===== config.mk =====
export PLATFORM = ihp-sg13g2
export DESIGN_NAME = zrle_encoder
export DESIGN_NICKNAME = d
export VERILOG_FILES = /design/src/rtl/zrle_encoder.sv
export SDC_FILE = /design/constraint.sdc
export NUM_CORES = 1
export LEC_CHECK = 0
export ABC_AREA = 1
export BUFFER_PORTS_ARGS = -buffer_cell sg13g2_buf_4
export CAP_MARGIN = 10
export CORE_ASPECT_RATIO = 0.75
export CORE_MARGIN = 20
export CORE_UTILIZATION = 55
export CTS_CLUSTER_SIZE = 7
export DETAILED_ROUTE_END_ITERATION = 12
export PLACE_DENSITY = 0.77
export RECOVER_POWER = 50
export SLEW_MARGIN = 20
export SYNTH_ARGS = -nofsm -noshare
export SYNTH_HDL_FRONTEND = slang
export SYNTH_SLANG_ARGS = --single-unit
export TNS_END_PERCENT = 50

===== constraint.sdc =====
create_clock -name clk_i -period 3.71 [get_ports clk_i]
set_clock_uncertainty 0.05 [all_clocks]
set_input_delay 0.371 -clock clk_i [delete_from_list [all_inputs] [get_ports clk_i]]
set_output_delay 0.371 -clock clk_i [all_outputs]
set_load 0.005 [all_outputs]

===== src/rtl/zrle_encoder.sv =====
// Zero-run-length encoder: packs zero/non-zero symbols of a word stream into
// DATA_W-bit znz words, padding and tagging the final word of each block.
module zrle_encoder #(
  parameter int DATA_W = 8,
  parameter int ZRUN_W = 4
) (
  input  logic              clk_i,
  input  logic              rst_ni,
  input  logic [DATA_W-1:0] data_i,
  input  logic              last_i,
  input  logic              vld_i,
  output logic              rdy_o,
  output logic [DATA_W-1:0] znz_o,
  output logic              znz_last_o,
  output logic              znz_vld_o,
  input  logic              znz_rdy_i
);

  localparam int ACC_W  = DATA_W + ZRUN_W + 1;
  localparam int FILL_W = $clog2(ACC_W + 1);
  localparam int SYM_W  = ZRUN_W + 2;
  localparam logic [FILL_W-1:0] FILL_DW  = FILL_W'(DATA_W);
  localparam logic [FILL_W-1:0] FILL_ACC = FILL_W'(ACC_W);

  typedef enum logic {S_RUN, S_FLUSH} state_e;

  state_e              state_q, state_d;
  logic                run_act_q, run_act_d;
  logic [ZRUN_W-1:0]   run_cnt_q, run_cnt_d;
  logic [ACC_W-1:0]    acc_q, acc_d;
  logic [FILL_W-1:0]   fill_q, fill_d;
  logic                rdy_q, rdy_d;
  logic [DATA_W-1:0]   znz_q, znz_d;
  logic                znz_last_q, znz_last_d;
  logic                znz_vld_q, znz_vld_d;

  logic                in_hs, out_hs;
  logic [ZRUN_W-1:0]   cnt_new;
  logic [SYM_W-1:0]    sym_bits;
  logic [FILL_W-1:0]   sym_len;
  logic [DATA_W-1:0]   pad_mask;

  assign in_hs  = vld_i & rdy_q;
  assign out_hs = znz_vld_q & znz_rdy_i;

  always_comb begin
    state_d   = state_q;
    run_act_d = run_act_q;
    run_cnt_d = run_cnt_q;
    acc_d     = acc_q;
    fill_d    = fill_q;
    cnt_new   = '0;
    sym_bits  = '0;
    sym_len   = '0;

    if (in_hs) begin
      if (|data_i) begin
        if (run_act_q) begin
          sym_bits = {1'b0, run_cnt_q, 1'b1};
          sym_len  = FILL_W'(SYM_W);
        end else begin
          sym_bits = SYM_W'(1);
          sym_len  = FILL_W'(1);
        end
        run_act_d = 1'b0;
      end else begin
        cnt_new   = run_act_q ? run_cnt_q + ZRUN_W'(1) : '0;
        run_cnt_d = cnt_new;
        // A full-length run or the end of the block closes the run right away.
        if ((&cnt_new) || last_i) begin
          sym_bits  = SYM_W'({1'b0, cnt_new});
          sym_len   = FILL_W'(ZRUN_W + 1);
          run_act_d = 1'b0;
        end else begin
          run_act_d = 1'b1;
        end
      end
      acc_d  = acc_q | ((ACC_W'(sym_bits) << (FILL_ACC - sym_len)) >> fill_q);
      fill_d = fill_q + sym_len;
      if (last_i) state_d = S_FLUSH;
    end else if (out_hs) begin
      acc_d  = acc_q << DATA_W;
      fill_d = (fill_q > FILL_DW) ? fill_q - FILL_DW : '0;
      if (znz_last_q) begin
        state_d   = S_RUN;
        fill_d    = '0;
        run_act_d = 1'b0;
        acc_d     = '0;
      end
    end

    // Outputs are precomputed from next state so they leave the block registered.
    pad_mask   = (fill_d >= FILL_DW) ? '1 : ~({DATA_W{1'b1}} >> fill_d);
    znz_d      = acc_d[ACC_W-1 -: DATA_W] & pad_mask;
    znz_vld_d  = (state_d == S_FLUSH) || (fill_d >= FILL_DW);
    znz_last_d = (state_d == S_FLUSH) && (fill_d <= FILL_DW);
    rdy_d      = (state_d == S_RUN) && (fill_d < FILL_DW);
  end

  always_ff @(posedge clk_i or negedge rst_ni) begin
    if (!rst_ni) begin
      state_q    <= S_RUN;
      run_act_q  <= 1'b0;
      run_cnt_q  <= '0;
      acc_q      <= '0;
      fill_q     <= '0;
      rdy_q      <= 1'b1;
      znz_q      <= '0;
      znz_last_q <= 1'b0;
      znz_vld_q  <= 1'b0;
    end else begin
      state_q    <= state_d;
      run_act_q  <= run_act_d;
      run_cnt_q  <= run_cnt_d;
      acc_q      <= acc_d;
      fill_q     <= fill_d;
      rdy_q      <= rdy_d;
      znz_q      <= znz_d;
      znz_last_q <= znz_last_d;
      znz_vld_q  <= znz_vld_d;
    end
  end

  assign rdy_o      = rdy_q;
  assign znz_o      = znz_q;
  assign znz_last_o = znz_last_q;
  assign znz_vld_o  = znz_vld_q;

endmodule


==> summary.md, run 1 <==
| Metric | Value |
|---|---|
| Outcome | finished clean |
| Initial DRC Count | just over 80 |
| Non-Filler Instances | 312 |
| Hold Path Class | reg2reg |
| Area Growth Syn to Fin | 14.9% |
| Sequential share of power | 55.8% |
| Share of layout cells above drive strength 1 | 13.5% |
| Worst setup SP type | primary input |
| Post-CTS setup buffer count | 0 |
| Initial core utilization | 60.0% |
| Clock power share | 16.6% |
| Root Driver | buf_4 |
| Slowest cell on crit path | nor2_1 |
| Max clock buf depth | 2 |
| P_leak | 134 nW |
| XOR/XNOR share of the synthesized area | 0.812% |
| Largest net degree at the start of global routing | 9 |
| Crit path DAT | 1.69 ns |
| I/O Pins | 24 |
| CP endpoint kind | flop |
| Max Freq | 0.613 GHz |
| Multiplexer area fraction after synthesis | 1.52% |
| Port buffer count | 23 |
| Tap Cells | 0 |
| Dpl hpwl | between 5000 and 6000 µm |
| Complex-gate fraction of the synthesized area | 9.18% |
| Initial antenna violation count | 0 |
| CTS tree | built |
| Worst-Margin Slew | 0.292 ns |
| Antenna Nets Post-Route | 0 |
| Die X | ~130 µm |
| Slew headroom | 88.4% |
| CTS-repair resized insts | 0 |
| Min cycle time layout | 1.63 ns |
| Area share of and/or/nand/nor cells after synthesis | 35.6% |
| Layout fillers | 306 |
| Worst skew pair latency | roughly 0.23 ns |
| Gate Count Post-Synth | roughly 270 |
| Most frequent CP cell | nand2_1 |
| GPL Wtd Cong | 0.484 |
| Power Density | 272 mW/mm² |
| Switch Pwr | 0.000307 W |
| Vias per Instance | 5.91 |
| Max VDD drop | roughly 3400 µV |
| First-pass GRT wire length | 11,600 µm |
| Worst-path clk slew | roughly 0.04 ns |
| Delay-heaviest family, CP | simple AND/OR/NAND/NOR gates |
| Max Slew Vio Count | 0 |
| H-tree levels | 3 |
| Yosys warnings | 1 |
| Post-synthesis instance area | around 0.0036 mm² |
| Max incr delay on CP | 0.19 ns |
| Largest family of logic cells by synthesized area | simple AND/OR/NAND/NOR gates |
| Fin. Hold Viols | 0 |
| Netlist cell types | 20 |
| Final worst-path cycle share | 43.9% |
| Finish-stage setup viols | 0 |
| Clk sink count | 34 |
| Avg Inst Size Synth | 13.3 µm² |
| Number of placed cells counting well taps | slightly below 300 |
| Seq/Total Area, Yosys | 46.6% |
| TNS Setup | 0 ns |
| Final WL | roughly 6900 µm |
| Max-Cap Viols | 0 |
| Synthesized flop and latch total | 34 |
| DRC | 0 |
| RSZ-0062 raised after global routing | no |
| Total grt overflow | 0 |
| CP Buf/Inv Count | 3 |
| CP Max Fanout | 7 |
| Drt first pass iters | 4 |
| # hold bufs at CTS | 0 |
| Area of the core | 0.00595 mm² |
| Vias in the first global route | 1,927 |
| Max-fanout violation count | 0 |
| WL/cell | 22.2 µm |
| Commonest non-fill, non-tap cell in the layout | nand2_1 |
| Die H | 110 µm |
| GR Util All Layers | 7.18% |
| Die area | 0.0146 mm² |
| Comb pwr share | 27.6% |
| Pint | 0.000812 W |
| Net Count, Synth | 281 |
| CP required | 3.77 ns |
| DR vias | ~1,800 |
| Sw frac | 27.4% |
| Diodes inserted | 0 |
| Most frequent cells in the layout | nand2_1, nand3_1, inv_1 |
| Total CTS buffers | 9 |
| Setup CP Type | in2reg |
| Cell Chain, Critical Path | buf_4 -> nor2_1 -> nand2_1 -> nor2_2 -> inv_1 -> nand2_1 -> nand2_1 -> nand2_1 -> nand2_1 -> nand3_1 -> nand2_2 -> nor2_1 -> inv_1 -> a21oi_1 -> nor2_1 |
| Nets@finish | 321 |
| Rows | 17 |
[kinds of logic (layout without fill, tap and decap cells)]
family,after synthesis,in the layout
AO/OA/AOI/OAI,35,35
XOR/XNOR,2,2
buffers and inverters,38,82
flip-flops,34,34
multiplexers,3,3
AND/OR/NAND/NOR,156,156
[synthesized netlist by cell type]
master	instances	share of area (%)
nand2_1	57	12
nand4_1	1	0.30
nor3_1	3	0.76
a21oi_1	18	4.6
mux2_1	3	1.5
nand3_1	37	9.4
dfrbpq_1	34	47
inv_2	3	0.61
nor2_2	5	1.5
o21ai_1	11	2.8
xnor2_1	2	0.81
inv_4	1	0.30
nor2b_1	8	2.0
buf_1	4	0.81
and2_1	1	0.25
a22oi_1	6	1.8
inv_1	30	4.6
nor2_1	34	6.9
nand2b_1	4	1.0
nand2_2	6	1.8
[metal layers]
metal   share of wire [%]  vias up  global-route usage [%]  wire (µm)
Metal5              0.014        -                       0          1
Metal4                2.5        2                   0.128        176
Metal3                 51       36                    12.9       3540
Metal2                 46      830                    16.0       3210
Metal1                  -      976                       -          -
[area by class of cell]
type	instances	area (µm²)	share of cell area, %
clock buffers	9	131	3.18
repair buffers	33	399	9.72
inverters	34	196	4.77
flip-flops and latches	34	1670	40.5
multi-input cells	196	1680	41.0
clock inverters	6	32.7	0.795
[worst paths after layout]
| path | start | slack [ns] | endpoint | cells after the start |
|---|---|---|---|---|
| max | data_i[4] | 2.08 | znz_o[3]$_DFF_PN0_ | 15 |
| min | acc_q[4]$_DFFE_PN0P_ | 0.25 | acc_q[4]$_DFFE_PN0P_ | 2 |
| max reg2reg | run_act_q$_DFFE_PN0P_ | 2.14 | znz_o[3]$_DFF_PN0_ | 13 |
| min reg2reg | acc_q[4]$_DFFE_PN0P_ | 0.25 | acc_q[4]$_DFFE_PN0P_ | 2 |
| max in group asynchronous | rst_ni | 2.90 | acc_q[9]$_DFF_PN0_ | 2 |
| min in group asynchronous | rst_ni | 0.41 | state_q$_DFF_PN0_ | 1 |
[worst register-to-register path, stage by stage, from the launching register on]
cell and delay (ns):
dfrbpq_1 0.22, inv_2 0.07, nor2_2 0.10, nand2_1 0.09, nand2_2 0.07, nand2_1 0.10
nand2_1 0.07, a21oi_1 0.07, a21oi_1 0.14, inv_1 0.08, nor2_1 0.17, inv_1 0.07
a21oi_1 0.11, nor2_1 0.05
[power groups by stage]
stage	clock, W	combinational, W	sequential, W
detailed placement	0	0.000305	0.000631
finish	0.000185	0.000309	0.000624
floorplan	0	0.000205	0.000621
global route	0.000204	0.000347	0.000628
global placement	0	0.000302	0.000631
CTS	0.000187	0.000307	0.000625
[stage by stage]
stage	hold WS [ns]	total power [W]	area (µm²)	util, %	worst slack [ns]
2_1_floorplan	0.224	0.000827	3570	-	2.20
3_3_place_gp	0.244	0.000933	3950	66.4	1.81
3_5_place_dp	0.239	0.000935	3950	66.4	1.85
4_1_cts	0.251	0.00112	4120	69.1	2.08
5_1_grt	0.268	0.00118	4110	69.0	1.88
6_report	0.252	0.00112	4110	69.0	2.08
[flip-flops by register name (all words and copies together) (netlist names)]
register / cells
run_cnt_q: 4
rdy_o: 1
znz_last_o: 1
fill_q: 4
acc_q: 13
state_q: 1
znz_o: 8
run_act_q: 1
znz_vld_o: 1
(Power assumes the default switching activity.)
==> run 2, diff against run 1 <==
==> constraint.sdc (replaced) <==
create_clock -name clk_i -period 1.7 [get_ports clk_i]
set_clock_uncertainty 0.05 [all_clocks]
set_input_delay 0.17 -clock clk_i [delete_from_list [all_inputs] [get_ports clk_i]]
set_output_delay 0.17 -clock clk_i [all_outputs]
set_load 0.005 [all_outputs]
==> run 2 against run 1 <==
Net effect:
- hold slack worse by 0.078 ns
- clock power up 120%
- final cell count up 0.64%
- utilization up 0.40 points
- flip-flop and latch count unchanged
- total power up 120%
- first-iteration DRC count up 16%
- setup slack worse by 1.9 ns
- routed wire length up 1.7%
- global-route usage up 0.12 points
- cell area up 0.57%
==> summary.md, run 2 (synthesis gave the netlist of run 1 again) <==
| Metric | Value |
|---|---|
| Outcome | finished clean |
| TNS Setup | 0 ns |
| Worst-Margin Slew | 0.284 ns |
| H-tree levels | 3 |
| Slowest cell on crit path | dfrbpq_2 |
| Die area | 0.0146 mm² |
| CP required | 1.76 ns |
| Worst skew pair latency | 0.23 ns |
| Initial core utilization | about three fifths |
| Root Driver | buf_4 |
| Max clock buf depth | 2 |
| Total grt overflow | 0 |
| Total CTS buffers | 9 |
| Max-fanout violation count | 0 |
| Setup CP Type | reg2reg |
| Initial DRC Count | 96 |
| Vias per Instance | 5.90 |
| Max reg flops | 13 |
| Worst-path clk slew | 0.04 ns |
| CTS tree | built |
| Largest net degree at the start of global routing | 9 |
| DR vias | 1,853 |
| Reg2reg start | run_act_q$_DFFE_PN0P_ |
| WL/cell | between 20 and 25 µm |
| Reg-to-reg slack, setup | 0.20 ns |
| Area of the core | 0.00595 mm² |
| Placed Instance Area | around 0.004 mm² |
| CTS-repair resized insts | 0 |
| # hold bufs at CTS | 0 |
| Share of layout cells above drive strength 1 | between 10% and 20% |
| Finish-stage setup viols | 0 |
| Slew headroom | 88.7% |
| First-pass GRT wire length | about 12,000 µm |
| Tap Cells | 0 |
| P_leak | between 100 and 150 nW |
| Diodes inserted | 0 |
| Initial antenna violation count | 0 |
| Cell Chain, Critical Path | inv_2 -> nor2_2 -> nand2_1 -> nand2_2 -> nand2_2 -> nand2_1 -> nand2_1 -> nor2_1 -> nand2_1 -> nand2_1 -> nand2_1 -> nand2_1 -> nand2_2 -> a21oi_1 -> nor2_1 |
| Max-Cap Viols | 0 |
| Port buffer count | 23 |
| Vias in the first global route | 1,841 |
| Number of placed cells counting well taps | 299 |
| Final WL | slightly above 7000 µm |
| Hold Path Class | in2async |
| Nets@finish | 323 |
| Non-Filler Instances | ~310 |
| CP Buf/Inv Count | 1 |
| Register-to-Register Path Depth | 15 |
| Setup ws final | 0.204 ns |
| Delay-heaviest family, CP | simple AND/OR/NAND/NOR gates |
| Die H | 110 µm |
| Min cycle time layout | about 1.5 ns |
| CP Max Fanout | 8 |
| Crit path DAT | 1.56 ns |
| Crit Reg-Reg Endpoint | znz_o[3]$_DFF_PN0_ |
| RSZ-0062 raised after global routing | no |
| Pre-CTS setup slack | approximately 0.12 ns |
| Dpl hpwl | 5680 µm |
| Biggest register | acc_q |
| GR Util All Layers | 7.29% |
| Power Density | slightly below 600 mW/mm² |
| Max VDD drop | 6940 µV |
| Die X | 133 µm |
| Worst setup SP type | flop |
| DRC | 0 |
| Max Freq | 0.668 GHz |
| Max incr delay on CP | 0.21 ns |
| Design area | 0.00413 mm² |
| Most frequent CP cell | nand2_1 |
| Antenna Nets Post-Route | 0 |
| Post-CTS setup buffer count | 0 |
| Most frequent cells in the layout | nand2_1, nand3_1, inv_1 |
| Area Growth Syn to Fin | 15.6% |
| Fin. Hold Viols | 0 |
| Final worst-path cycle share | between 80% and 90% |
| Rows | 17 |
| GPL Wtd Cong | 0.483 |
| Clk sink count | 34 |
| Max Slew Vio Count | 0 |
| CP endpoint kind | flop |
| Commonest non-fill, non-tap cell in the layout | nand2_1 |
| I/O Pins | 24 |
| Drt first pass iters | 4 |
run 2: worst register-to-register path, delay by kind of cell (launching register included):
kind / cells / stage delay [ns]
AO/OA/AOI/OAI: 1 / 0.12
buffers and inverters: 1 / 0.06
flip-flops: 1 / 0.21
AND/OR/NAND/NOR: 13 / 0.95
run 2: area by class of cell:
class / instances / area, µm²
Timing Repair Buffer: 35 / 414
Clock buffer: 9 / 131
Clock inverter: 6 / 32.7
Fill cell: 288 / 1820
Multi-Input combinational cell: 196 / 1690
Inverter: 34 / 196
Sequential cell: 34 / 1670
run 2: through the flow:
| step | utilization (%) | hold slack [ns] | total power (W) |
|---|---|---|---|
| final | 69.4 | 0.174 | 0.00245 |
| after detailed placement | 66.6 | 0.239 | 0.00205 |
| after CTS | 69.4 | 0.0850 | 0.00245 |
| after global routing | 69.4 | 0.169 | 0.00258 |
| after floorplan | - | 0.217 | 0.00180 |
| after global placement | 66.6 | 0.239 | 0.00205 |
run 2: worst max-delay path by stage:
| stage | start | end | slack [ns] | cells after the start |
|---|---|---|---|---|
| global placement | data_i[4] | znz_o[6]$_DFF_PN0_ | 0.16 | 15 |
| detailed placement | data_i[4] | znz_o[6]$_DFF_PN0_ | 0.12 | 15 |
| global route | run_act_q$_DFFE_PN0P_ | znz_o[7]$_DFF_PN0_ | 0.01 | 15 |
| finish | run_act_q$_DFFE_PN0P_ | znz_o[3]$_DFF_PN0_ | 0.20 | 15 |
| floorplan | data_i[4] | znz_o[5]$_DFF_PN0_ | 0.39 | 14 |
| CTS | run_act_q$_DFFE_PN0P_ | znz_o[3]$_DFF_PN0_ | 0.14 | 15 |
run 2: where the power goes:
| part | internal [W] | switching [W] |
|---|---|---|
| Sequential | 0.00131 | 0.0000515 |
| Combinational | 0.000261 | 0.000422 |
| Clock | 0.000204 | 0.000200 |
| Total | 0.00178 | 0.000674 |
run 2: metal layers:
| metal | up-vias | global-route usage (%) | wire length, µm |
|---|---|---|---|
| Metal2 | 831 | 18.0 | 3530 |
| Metal1 | 982 | - | - |
| Metal5 | - | 0 | 8 |
| Metal4 | 2 | 0 | 178 |
| Metal3 | 38 | 11.9 | 3330 |
==> run 3, diff against run 2 <==
--- a/config.mk
+++ b/config.mk
@@ -15,6 +15,7 @@
 export DETAILED_ROUTE_END_ITERATION = 12
 export PLACE_DENSITY = 0.77
 export RECOVER_POWER = 50
+export REMOVE_ABC_BUFFERS = 1
 export SLEW_MARGIN = 20
 export SYNTH_ARGS = -nofsm -noshare
 export SYNTH_HDL_FRONTEND = slang
==> run 3 against run 2 <==
Net effect:
- combinational power decreased by 2%
- non-clock buffer count increased by 4
- die area unchanged
- critical path type unchanged
- count of clock-buffer cells in the layout unchanged
- sequential power about the same
==> summary.md, run 3 (synthesis gave the netlist of run 1 again) <==
| Metric | Value |
|---|---|
| Outcome | finished clean |
| Max incr delay on CP | between 0.2 and 0.25 ns |
| CTS tree | built |
| Vias per Instance | 5.80 |
| Switch Pwr | 0.000658 W |
| Most frequent cells in the layout | nand2_1, nand3_1, inv_1 |
| Area of the core | 0.00595 mm² |
| Area Growth Syn to Fin | 16.5% |
| DRC | 0 |
| Biggest register | acc_q |
| Initial DRC Count | 90 |
| Largest net degree at the start of global routing | 9 |
| Clk sink count | 34 |
| First-pass GRT wire length | 11,300 µm |
| Layout fillers | roughly 300 |
| Placed Instance Area | 0.00397 mm² |
| Total CTS buffers | 9 |
| Delay-heaviest family, CP | simple AND/OR/NAND/NOR gates |
| Drt first pass iters | 4 |
| Final worst-path cycle share | 89.4% |
| CP Buf/Inv Count | 1 |
| Slowest cell on crit path | dfrbpq_2 |
| Min cycle time layout | between 1.5 and 2 ns |
| Port buffer count | 23 |
| Crit path DAT | 1.57 ns |
| TNS Setup | 0 ns |
| Cell Chain, Critical Path | inv_2 -> nor2_2 -> nand2_2 -> nand2_2 -> nand2_2 -> nand2_1 -> nand2_1 -> nor2_1 -> nand2_1 -> nand2_1 -> nand2_1 -> nand2_1 -> nand2_2 -> nor2_2 -> a21oi_1 |
| Clock power share | between 10% and 20% |
| Max VDD drop | 9650 µV |
| Max reg flops | 13 |
| Max Freq | 0.658 GHz |
| Max-fanout violation count | 0 |
| Diodes inserted | 0 |
| Pint | 0.00177 W |
| Util after Layout | ~70% |
| CP required | 1.75 ns |
| # hold bufs at CTS | 0 |
| WL Metal2 | 3260 µm |
| Final WL | 6820 µm |
| Design area | 0.00417 mm² |
| Antenna Nets Post-Route | 0 |
| Worst-path clk slew | 0.04 ns |
| Max-Cap Viols | 0 |
| GR Util All Layers | 6.92% |
| P_leak | ~130 nW |
| CP endpoint kind | flop |
| Die X | 133 µm |
| WL/cell | 21.4 µm |
| DR vias | 1,845 |
| Most frequent CP cell | nand2_1 |
| Tap Cells | 0 |
| Fin. Hold Viols | 0 |
| Total grt overflow | 0 |
| Die H | 110 µm |
| Sw frac | 27.0% |
| Rows | 17 |
| Max Slew Vio Count | 0 |
| Worst setup SP type | flop |
| Max clock buf depth | 2 |
| Worst-Margin Slew | approximately 0.3 ns |
| Sequential share of power | 56.0% |
| Comb pwr share | 27.6% |
| Slew headroom | 88.4% |
| Setup ws final | 0.181 ns |
| Vias in the first global route | about 1,900 |
| Setup CP Type | reg2reg |
| Initial antenna violation count | 0 |
| Die area | 0.0146 mm² |
| Root Driver | buf_4 |
| RSZ-0062 raised after global routing | no |
| I/O Pins | 24 |
| Dpl hpwl | 5500 µm |
| Share of layout cells above drive strength 1 | 14.5% |
| Power Density | 584 mW/mm² |
| Metal4 wire length | 114 µm |
| CP Max Fanout | 8 |
| Initial core utilization | about 60% |
| Finish-stage setup viols | 0 |
| H-tree levels | 3 |
| Commonest non-fill, non-tap cell in the layout | nand2_1 |
| Pre-CTS setup slack | 0.0886 ns |
| Hold Path Class | in2reg |
| GPL Wtd Cong | slightly below 0.5 |
| Nets@finish | between 300 and 400 |
| Worst skew pair latency | 0.23 ns |
| WHS | 0.199 ns |
| Metal3 Routed Length | 3390 µm |
run 3: path summary, 6_finish.rpt:
check	to	startpoint	depth (start not counted)	slack [ns]
worst max-delay path	znz_o[7]$_DFF_PN0_	run_act_q$_DFFE_PN0P_	15	0.18
max in group asynchronous	znz_o[0]$_DFF_PN0_	rst_ni	3	0.84
worst min-delay path	acc_q[1]$_DFFE_PN0P_	vld_i	4	0.20
min in group asynchronous	znz_o[5]$_DFF_PN0_	rst_ni	1	0.22
worst max register to register	znz_o[7]$_DFF_PN0_	run_act_q$_DFFE_PN0P_	15	0.18
worst min register to register	acc_q[5]$_DFF_PN0_	acc_q[5]$_DFF_PN0_	2	0.26
run 3: routing by layer:
metal,vias up,share of wire [%],GRT usage [%]
Metal1,984,-,-
Metal2,828,48,15.8
Metal3,31,50,12.1
Metal4,2,1.7,0.0319
Metal5,-,0.63,0.173
run 3: through the flow:
stage | instances | power (W)
2_1_floorplan | 264 | 0.00180
4_1_cts | 314 | 0.00244
6_report | 318 | 0.00243
5_1_grt | 318 | 0.00256
3_5_place_dp | 299 | 0.00204
3_3_place_gp | 299 | 0.00204
run 3: cell type report:
| cell class | instances | area (µm²) | share of cell area [%] |
|---|---|---|---|
| multi-input cells | 196 | 1690 | 40.7 |
| flip-flops and latches | 34 | 1670 | 40.1 |
| repair buffers | 39 | 443 | 10.6 |
| inverters | 34 | 196 | 4.70 |
| clock buffers | 9 | 131 | 3.14 |
| clock inverters | 6 | 32.7 | 0.784 |
run 3: worst min-delay path: cells and delay by family:
family / cells / cell delay (ns)
buffers and inverters: 1 / 0.06
and+or+nand+nor: 2 / 0.16
AOI/OAI and AO/OA: 1 / 0.05
run 3: timing repair:
| item | in CTS | in global routing |
|---|---|---|
| endpoints found under the setup margin | 0 | 11 |
| setup buffers | 0 | 4 |
| resized for setup | 0 | 5 |
run 3: power groups by stage:
stage / Combinational [W] / Clock [W] / Sequential, W
after floorplan: 0.000424 / 0 / 0.00137
after global placement: 0.000663 / 0 / 0.00137
after detailed placement: 0.000668 / 0 / 0.00137
after CTS: 0.000672 / 0.000407 / 0.00136
after global routing: 0.000760 / 0.000434 / 0.00137
final: 0.000672 / 0.000399 / 0.00136
